[src/rtl/bin_sub_serial_if.sv]
// bin_sub_serial_if: start/operand/result bundle for the bit-serial subtractor; ovf_o exists only with SUB_SIGNED_OVF_EN
interface bin_sub_serial_if #(parameter int N = 4);
    logic         start_i;
    logic [N-1:0] a_i;
    logic [N-1:0] b_i;
    logic         busy_o;
    logic         done_o;
    logic [N-1:0] d_o;
    logic         bout_o;
`ifdef SUB_SIGNED_OVF_EN
    logic         ovf_o;
`endif
    modport slave (
        input  start_i, a_i, b_i,
        output busy_o, done_o, d_o, bout_o
`ifdef SUB_SIGNED_OVF_EN
        , ovf_o
`endif
    );
    modport master (
        output start_i, a_i, b_i,
        input  busy_o, done_o, d_o, bout_o
`ifdef SUB_SIGNED_OVF_EN
        , ovf_o
`endif
    );
endinterface

[src/rtl/bin_sub_serial.sv]
// bin_sub_serial: LSB-first bit-serial N-bit subtractor with borrow flop; SUB_SIGNED_OVF_EN adds registered signed overflow
module bin_sub_serial #(parameter int N = 4) (
    input logic             clk,
    input logic             rst,
    bin_sub_serial_if.slave bus
);
    localparam int CW = $clog2(N);
    typedef enum logic [1:0] {IDLE, SHIFT, DONE} state_t;
    state_t        state_q, state_d;
    logic [N-1:0]  a_q, a_d, b_q, b_d, d_q, d_d;
    logic [N-2:0]  r_q, r_d;
    logic [CW-1:0] cnt_q, cnt_d;
    logic          br_q, br_d, bout_q, bout_d;
    logic          diff, br_nx;
`ifdef SUB_SIGNED_OVF_EN
    logic          ovf_q, ovf_d;
    assign bus.ovf_o = ovf_q;
`endif
    assign bus.busy_o = state_q == SHIFT;
    assign bus.done_o = state_q == DONE;
    assign bus.d_o    = d_q;
    assign bus.bout_o = bout_q;
    // state and datapath registers; reset wins over everything, aborting any operation
    always_ff @(posedge clk) begin
        if (rst) begin
            state_q <= IDLE;
            a_q     <= '0;
            b_q     <= '0;
            r_q     <= '0;
            cnt_q   <= '0;
            br_q    <= 1'b0;
            d_q     <= '0;
            bout_q  <= 1'b0;
`ifdef SUB_SIGNED_OVF_EN
            ovf_q   <= 1'b0;
`endif
        end else begin
            state_q <= state_d;
            a_q     <= a_d;
            b_q     <= b_d;
            r_q     <= r_d;
            cnt_q   <= cnt_d;
            br_q    <= br_d;
            d_q     <= d_d;
            bout_q  <= bout_d;
`ifdef SUB_SIGNED_OVF_EN
            ovf_q   <= ovf_d;
`endif
        end
    end
    // next state: operands shift right so bit 0 is always the current bit; partial result fills from the top
    always_comb begin
        state_d = state_q;
        a_d     = a_q;
        b_d     = b_q;
        r_d     = r_q;
        cnt_d   = cnt_q;
        br_d    = br_q;
        d_d     = d_q;
        bout_d  = bout_q;
        diff    = a_q[0] ^ b_q[0] ^ br_q;
        br_nx   = (~a_q[0] & b_q[0]) | (~(a_q[0] ^ b_q[0]) & br_q);
`ifdef SUB_SIGNED_OVF_EN
        ovf_d   = ovf_q;
`endif
        case (state_q)
            IDLE: if (bus.start_i) begin
                a_d     = bus.a_i;
                b_d     = bus.b_i;
                br_d    = 1'b0;
                cnt_d   = '0;
                state_d = SHIFT;
            end
            SHIFT: begin
                a_d   = a_q >> 1;
                b_d   = b_q >> 1;
                r_d   = (N-1)'({diff, r_q} >> 1);
                br_d  = br_nx;
                cnt_d = cnt_q + 1'b1;
                if (cnt_q == CW'(N-1)) begin
                    d_d     = {diff, r_q};
                    bout_d  = br_nx;
                    state_d = DONE;
`ifdef SUB_SIGNED_OVF_EN
                    ovf_d   = (a_q[0] != b_q[0]) && (diff != a_q[0]);
`endif
                end
            end
            default: state_d = IDLE;
        endcase
    end
endmodule
[src/flat_wrapper.sv]
// flat-port wrapper written by rule: the top's interface ports become plain ports
module bin_sub_serial_flat 
#(parameter int N = 4)
  (clk, rst, bus_start_i, bus_a_i, bus_b_i, bus_busy_o, bus_done_o, bus_d_o, bus_bout_o);
  bin_sub_serial_if #(.N(N)) bus_i ();
  input logic clk;
  input logic rst;
  input wire logic [$bits(bus_i.start_i)-1:0] bus_start_i;
  input wire logic [$bits(bus_i.a_i)-1:0] bus_a_i;
  input wire logic [$bits(bus_i.b_i)-1:0] bus_b_i;
  output wire logic [$bits(bus_i.busy_o)-1:0] bus_busy_o;
  output wire logic [$bits(bus_i.done_o)-1:0] bus_done_o;
  output wire logic [$bits(bus_i.d_o)-1:0] bus_d_o;
  output wire logic [$bits(bus_i.bout_o)-1:0] bus_bout_o;
  assign bus_i.start_i = bus_start_i;
  assign bus_i.a_i = bus_a_i;
  assign bus_i.b_i = bus_b_i;
  assign bus_busy_o = bus_i.busy_o;
  assign bus_done_o = bus_i.done_o;
  assign bus_d_o = bus_i.d_o;
  assign bus_bout_o = bus_i.bout_o;
  bin_sub_serial #(.N(N)) u_core (.clk(clk), .rst(rst), .bus(bus_i));
endmodule
[config.mk]
export PLATFORM = ihp-sg13g2
export DESIGN_NAME = bin_sub_serial_flat
export DESIGN_NICKNAME = d
export VERILOG_FILES = /design/src/rtl/bin_sub_serial_if.sv /design/src/rtl/bin_sub_serial.sv /design/src/flat_wrapper.sv
export SDC_FILE = /design/constraint.sdc
export NUM_CORES = 1
export LEC_CHECK = 0
export ABC_AREA = 0
export BUFFER_PORTS_ARGS = -buffer_cell sg13g2_buf_2
export CAP_MARGIN = 20
export CORE_MARGIN = 24
export CORE_UTILIZATION = 40
export CTS_BUF_LIST = sg13g2_buf_8
export DETAILED_ROUTE_END_ITERATION = 8
export PLACE_DENSITY = 0.62
export SLEW_MARGIN = 20
export SYNTH_ARGS = -nofsm -noshare
export SYNTH_HDL_FRONTEND = slang
export SYNTH_SLANG_ARGS = --single-unit
[constraint.sdc]
create_clock -name clk -period 1.1 [get_ports clk]
set_input_delay 0.22 -clock clk [delete_from_list [all_inputs] [get_ports clk]]
set_output_delay 0.22 -clock clk [all_outputs]
set_load 0.01 [all_outputs]
==> results of run 1 <==
timing repair:
action / 4_1_cts / 5_1_grt
gates resized for setup: 0 / 1
setup endpoints to repair: 0 / 2
hold endpoints to repair: 0 / 0
setup buffers: 0 / 1
cell type report:
| type | count | area share [%] |
|---|---|---|
| tie | 21 | 6.64 |
| clock buffer | 5 | 5.14 |
| sequential | 21 | 44.8 |
| timing repair buffer | 24 | 8.93 |
| inverter | 4 | 0.949 |
| clock inverter | 3 | 0.711 |
| multi-input combinational | 80 | 32.8 |
cell usage in the layout, fill, tap and decap left out:
| cell | netlist | final |
|---|---|---|
| o21ai_1 | 3 | 3 |
| nand2_1 | 17 | 17 |
| buf_8 | 2 | 5 |
| xnor2_1 | 2 | 2 |
| inv_1 | 4 | 7 |
| buf_2 | 1 | 17 |
| dfrbpq_1 | 21 | 21 |
| buf_1 | 2 | 7 |
| mux2_1 | 6 | 6 |
| or2_2 | 1 | 1 |
| mux2_2 | 1 | 1 |
| nor3_1 | 8 | 8 |
| a21o_1 | 1 | 1 |
| nor2_1 | 22 | 21 |
| tiehi | 1 | 21 |
| nand3_1 | 1 | 1 |
| a21oi_1 | 9 | 9 |
| a22oi_1 | 4 | 4 |
| nor2b_1 | 4 | 4 |
| nor2_2 | 0 | 1 |
| nand2b_2 | 1 | 1 |
power breakdown:
part | internal, mW | switching (mW)
logic | 0.0537 | 0.0592
registers | 1.07 | 0.0172
clock network | 0.343 | 0.197
total | 1.47 | 0.273
critical path, delay by kind of cell (launching register included):
| kind | cells | cell delay (ns) |
|---|---|---|
| flip-flops | 1 | 0.24 |
| AND/OR/NAND/NOR | 3 | 0.23 |
| multiplexers | 1 | 0.22 |
| buffers and inverters | 1 | 0.17 |
registers in the layout (all words and copies together) (netlist names):
name and cells:
u_core.b_q 4, u_core.cnt_q 2, u_core.bus.d_o 4, u_core.bus.bout_o 1, u_core.state_q 2, u_core.r_q 3, u_core.br_q 1, u_core.a_q 4
logic make-up (layout without fill, tap and decap cells):
family / Yosys count / in the layout
other cells: 1 / 21
simple gates: 54 / 54
compound gates: 17 / 17
xor+xnor: 2 / 2
flops: 21 / 21
mux: 7 / 7
buf+inv: 10 / 36
layer usage:
layer | share of wire (%) | global-route usage (%) | wire, µm
Metal2 | 53 | 8.97 | 1640
Metal3 | 45 | 5.39 | 1390
Metal4 | 1.8 | 0 | 57
Metal5 | 0 | 0 | 0
worst paths after layout:
| kind | startpoint | end | depth (start not counted) |
|---|---|---|---|
| setup / recovery | u_core.state_q[1] | u_core.a_q[0] | 5 |
| hold reg to reg | u_core.bus.d_o[1] | u_core.bus.d_o[1] | 2 |
| hold / removal | rst | u_core.cnt_q[1] | 2 |
| setup reg to reg | u_core.state_q[1] | u_core.a_q[0] | 5 |
through the flow:
stage | instances | area, µm² | setup slack [ns]
after floorplan | 132 | 2040 | 0.293
after global routing | 158 | 2300 | 0.0322
after detailed placement | 149 | 2150 | 0.149
after CTS | 157 | 2280 | 0.00245
after global placement | 149 | 2150 | 0.173
final | 158 | 2300 | 0.111
==> flow_metrics.py, run 1 <==
metrics = {
    "outcome": {
        "status": "finished, final reports clean",
    },
    "floorplan": {
        "die_w_um": 117,
        "rows": 17,
        "taps": 0,
        "start_util_pct": 42.9,
        "core_area_um2": 4410,
        "ios": 18,
        "die_area_um2": 13600,
        "die_h_um": 117,
    },
    "clock_tree": {
        "cts_tree": "done",
        "cts_htree_levels": 2,
        "path_clk_slew_ns": 0.03,
        "postCtsHoldBufs": 0,
        "clk_latency_ns": 0.14,
        "cts_buffers": 5,
        "cts_max_path_buffers": 2,
        "clock-root-buffer": "buf_8",
        "cts_sinks": 21,
    },
    "synthesis": {
        "synth.distinct_cells": 21,
        "yosysWarnings": 1,
        "synth_top_cell_by_area": "dfrbpq_1",
        "synthTopCellsByCount": "nor2_1, dfrbpq_1, nand2_1",
        "synth.avg_cell_area_um2": 16.9,
        "synth.most_common_cell": "nor2_1",
        "synth_flop_cell": "dfrbpq_1",
        "muxShareOfSynthArea_pct": 6.81,
        "yosysSeqAreaShare_pct": 54.4,
        "syn_inst": 112,
        "synth_area_leaders": "dfrbpq_1, nor2_1, nand2_1, mux2_1, a21oi_1",
        "synthXorXnorAreaFrac_pct": 1.53,
        "yosysTopAreaCellShare_pct": 54.4,
        "netlist_area_um2": 1890,
        "synth_seq_cells": 21,
        "synth_comb_area_leader": "simple AND/OR/NAND/NOR gates",
        "synth_compound_gate_area_share_pct": 8.72,
        "synthSimpleGateAreaFrac_pct": 22.5,
    },
    "timing": {
        "hold_viol_final": 0,
        "drv_fanout": 0,
        "whs_ns": 0.236,
        "fin_crit_ns": 0.989,
        "setup_viol": 0,
        "relSlewSlack_pct": 90.0,
        "drv_slew": 0,
        "fin_tns_setup_ns": 0,
        "rsz0062_at_grt": "no",
        "tightest_slew_ns": 0.251,
        "fin_crit_sh_pct": 89.9,
        "max_freq_mhz": 1010,
        "skew_ns": 0.00295,
    },
    "global_route": {
        "grt_overflow": 0,
        "antenna_found_initial": 0,
        "grt_pass1_vias": 856,
        "gr-usage-all-layers_pct": 3.48,
        "grt_pass1_wl_mm": 5.19,
        "grt_max_degree": 9,
    },
    "min_path": {
        "hold_class": "input port to flip-flop",
    },
    "drt": {
        "first_pass_iters": 4,
        "avgViaCountPerCell": 5.25,
        "via_count": 829,
        "wl_per_cell_um": 19.5,
        "drtIter0Drc": 45,
        "drc": 0,
        "routed_wl_mm": 3.09,
        "postRouteAntennaNets": 0,
    },
    "setup_path": {
        "ff2ff_setup_slack_ns": 0.11,
        "start_kind": "flip-flop",
        "cp_slowest_stage_delay_ns": 0.24,
        "slowest_stage": "dfrbpq_1",
        "arrival_ns": 1.00,
        "end_kind": "flip-flop",
        "crit_chain": "nand2b_2, buf_1, mux2_2, nor2_1, nor3_1",
        "path_class": "flip-flop to flip-flop",
        "worstPathRequired_ns": 1.12,
        "crit_fanout": 6,
    },
    "layout": {
        "regArea_um2": 1030,
        "nFillCells": 261,
        "drive_gt1_share_pct": 16.5,
        "multi_input_area_um2": 753,
        "num_antenna_cells": 0,
        "utilization_pct": 52.0,
        "layout.nets": 168,
        "syn_to_final_growth_pct": 21.3,
    },
    "place": {
        "hpwl_mm": 2.39,
        "place.port_buffers": 17,
        "place_congestion": 0.475,
    },
    "pwr": {
        "power_mw": 1.74,
        "power.density_nw_per_um2": 760,
        "ir_worst_vdd_v": 0.00288,
        "cellLeakagePower_nw": 142,
    },
    "run": {
        "drv_cap": 0,
    },
}
Note: power is estimated with default switching activity, not from simulation.
==> inputs of run 2 (changes only) <==
Settings changed: CORE_MARGIN 24 to unset.
==> flow_metrics.py, run 2 (synthesized netlist as in run 1, its figures left out) <==
metrics = {
    "outcome": {
        "status": "finished, final reports clean",
    },
    "timing": {
        "max_freq_mhz": 1050,
        "rsz0062_at_grt": "no",
        "skew_ns": 0.00171,
        "layout_setup_ws_ns": 0.146,
        "setup_viol": 0,
        "relSlewSlack_pct": 90.0,
        "tightest_slew_ns": 0.252,
        "fin_tns_setup_ns": 0,
        "hold_viol_final": 0,
        "fin_crit_ns": 0.954,
        "drv_slew": 0,
        "fin_crit_sh_pct": 86.7,
        "drv_fanout": 0,
    },
    "drt": {
        "wl_metal2_mm": 1.67,
        "postRouteAntennaNets": 0,
        "wl_per_cell_um": 19.2,
        "metal4_length_um": 85,
        "first_pass_iters": 4,
        "routed_wl_mm": 3.03,
        "via_count": 815,
        "metal3RoutedLength_mm": 1.27,
        "drc": 0,
        "drtIter0Drc": 43,
        "avgViaCountPerCell": 5.16,
    },
    "place": {
        "place.port_buffers": 17,
        "pre_cts_slack_ns": 0.132,
        "place_congestion": 0.474,
        "hpwl_mm": 2.35,
    },
    "pwr": {
        "switching_share_pct": 15.8,
        "p_int_mw": 1.47,
        "ir_worst_vdd_v": 0.00311,
        "power.switching_mw": 0.276,
        "seqPwrFrac_pct": 62.5,
        "clkPwrFrac_pct": 31.0,
        "power_frac_comb_pct": 6.5,
        "cellLeakagePower_nw": 139,
        "power.density_nw_per_um2": 762,
    },
    "setup_path": {
        "worstPathRequired_ns": 1.10,
        "r2r-start": "u_core.state_q[0]",
        "r2r_cells": 5,
        "crit_end": "u_core.a_q[1]",
        "arrival_ns": 0.95,
        "crit_fanout": 7,
        "crit_start": "u_core.state_q[0]",
        "end_kind": "flip-flop",
        "path_class": "flip-flop to flip-flop",
        "start_kind": "flip-flop",
        "timing.rr.end": "u_core.a_q[1]",
        "ff2ff_setup_slack_ns": 0.15,
    },
    "global_route": {
        "grt_max_degree": 9,
        "use_metal3_pct": 6.49,
        "gr-usage-all-layers_pct": 4.36,
        "grt_pass1_vias": 828,
        "use_metal4_pct": 0,
        "grt_busiest_layer": "Metal2",
        "antenna_found_initial": 0,
        "grt_overflow": 0,
        "use_metal2_pct": 11.6,
        "grt_pass1_wl_mm": 5.01,
    },
    "clock_tree": {
        "cts_sinks": 21,
        "cts_tree": "done",
        "postCtsHoldBufs": 0,
        "clock-root-buffer": "buf_8",
        "cts_max_path_buffers": 2,
        "path_clk_slew_ns": 0.03,
        "clk_latency_ns": 0.14,
        "cts_htree_levels": 2,
        "cts_buffers": 5,
    },
    "floorplan": {
        "rows": 17,
        "die_w_um": 104,
        "start_util_pct": 43.2,
        "taps": 0,
        "core_area_um2": 4380,
        "die_h_um": 104,
        "die_area_um2": 10800,
        "ios": 18,
    },
    "layout": {
        "drive_gt1_share_pct": 16.5,
        "num_antenna_cells": 0,
        "layout_common_cells": "nor2_1, dfrbpq_1, tiehi, buf_2, nand2_1",
        "syn_to_final_growth_pct": 21.2,
        "nFillCells": 260,
        "layout.nets": 168,
        "layout_commonest_cell": "nor2_1",
    },
    "min_path": {
        "hold_class": "input port to flip-flop",
    },
    "run": {
        "drv_cap": 0,
    },
}
[run 2: changes by cell type in the layout (fill, tap and decap cells not counted)]
cell | previous run | this run
nor2_1 | 21 | 22
buf_2 | 17 | 18
nor2_2 | 1 | 0
buf_1 | 7 | 6
[run 2: metal layers]
layer | share of wire [%] | vias up
Metal3 | 42 | 13
Metal2 | 55 | 345
Metal5 | 0.033 | -
Metal1 | - | 455
Metal4 | 2.8 | 2
[run 2: what timing repair did]
| item | CTS | global route |
|---|---|---|
| setup buffers | 0 | 1 |
| gates resized for setup | 0 | 0 |
| setup endpoints to repair | 0 | 1 |
[run 2: worst min path at each step]
stage / from / endpoint / slack, ns / depth (start not counted)
6_report: rst / u_core.cnt_q[0] / 0.23 / 2
5_1_grt: rst / u_core.cnt_q[0] / 0.24 / 2
4_1_cts: rst / u_core.cnt_q[0] / 0.23 / 2
3_5_place_dp: u_core.r_q[0] / u_core.bus.d_o[0] / 0.29 / 2
3_3_place_gp: u_core.r_q[0] / u_core.bus.d_o[0] / 0.28 / 2
2_1_floorplan: u_core.r_q[0] / u_core.bus.d_o[0] / 0.27 / 2
[run 2: power groups by stage]
stage               clock, mW  combinational [mW]  sequential (mW)
floorplan                   0              0.0877             1.09
global placement            0               0.110             1.10
detailed placement          0               0.112             1.10
CTS                     0.561               0.112             1.09
global route            0.589               0.130             1.09
finish                  0.541               0.114             1.09
[run 2: area by class of cell]
cell class / instances / area, µm² / area share (%)
clock buffers: 5 / 118 / 5.14
clock inverters: 3 / 16.3 / 0.712
inverters: 4 / 21.8 / 0.949
multi-input cells: 80 / 749 / 32.7
flip-flops and latches: 21 / 1030 / 44.9
tie cells: 21 / 152 / 6.65
repair buffers: 24 / 207 / 9.02
[run 2: critical path, stage by stage, from the launching register on]
cell	delay (ns)
dfrbpq_1	0.26
nand2b_2	0.09
buf_1	0.16
mux2_1	0.17
nor2_1	0.03
nor3_1	0.10
[run 2: per-stage QoR]
stage	power (mW)	cells	util (%)	area (µm²)	hold WS, ns
final	1.75	158	52.4	2290	0.235
after global routing	1.81	158	52.4	2290	0.239
after CTS	1.76	157	52.2	2290	0.230
after detailed placement	1.21	149	49.1	2150	0.286
after global placement	1.21	149	49.1	2150	0.284
after floorplan	1.18	132	-	2040	0.273
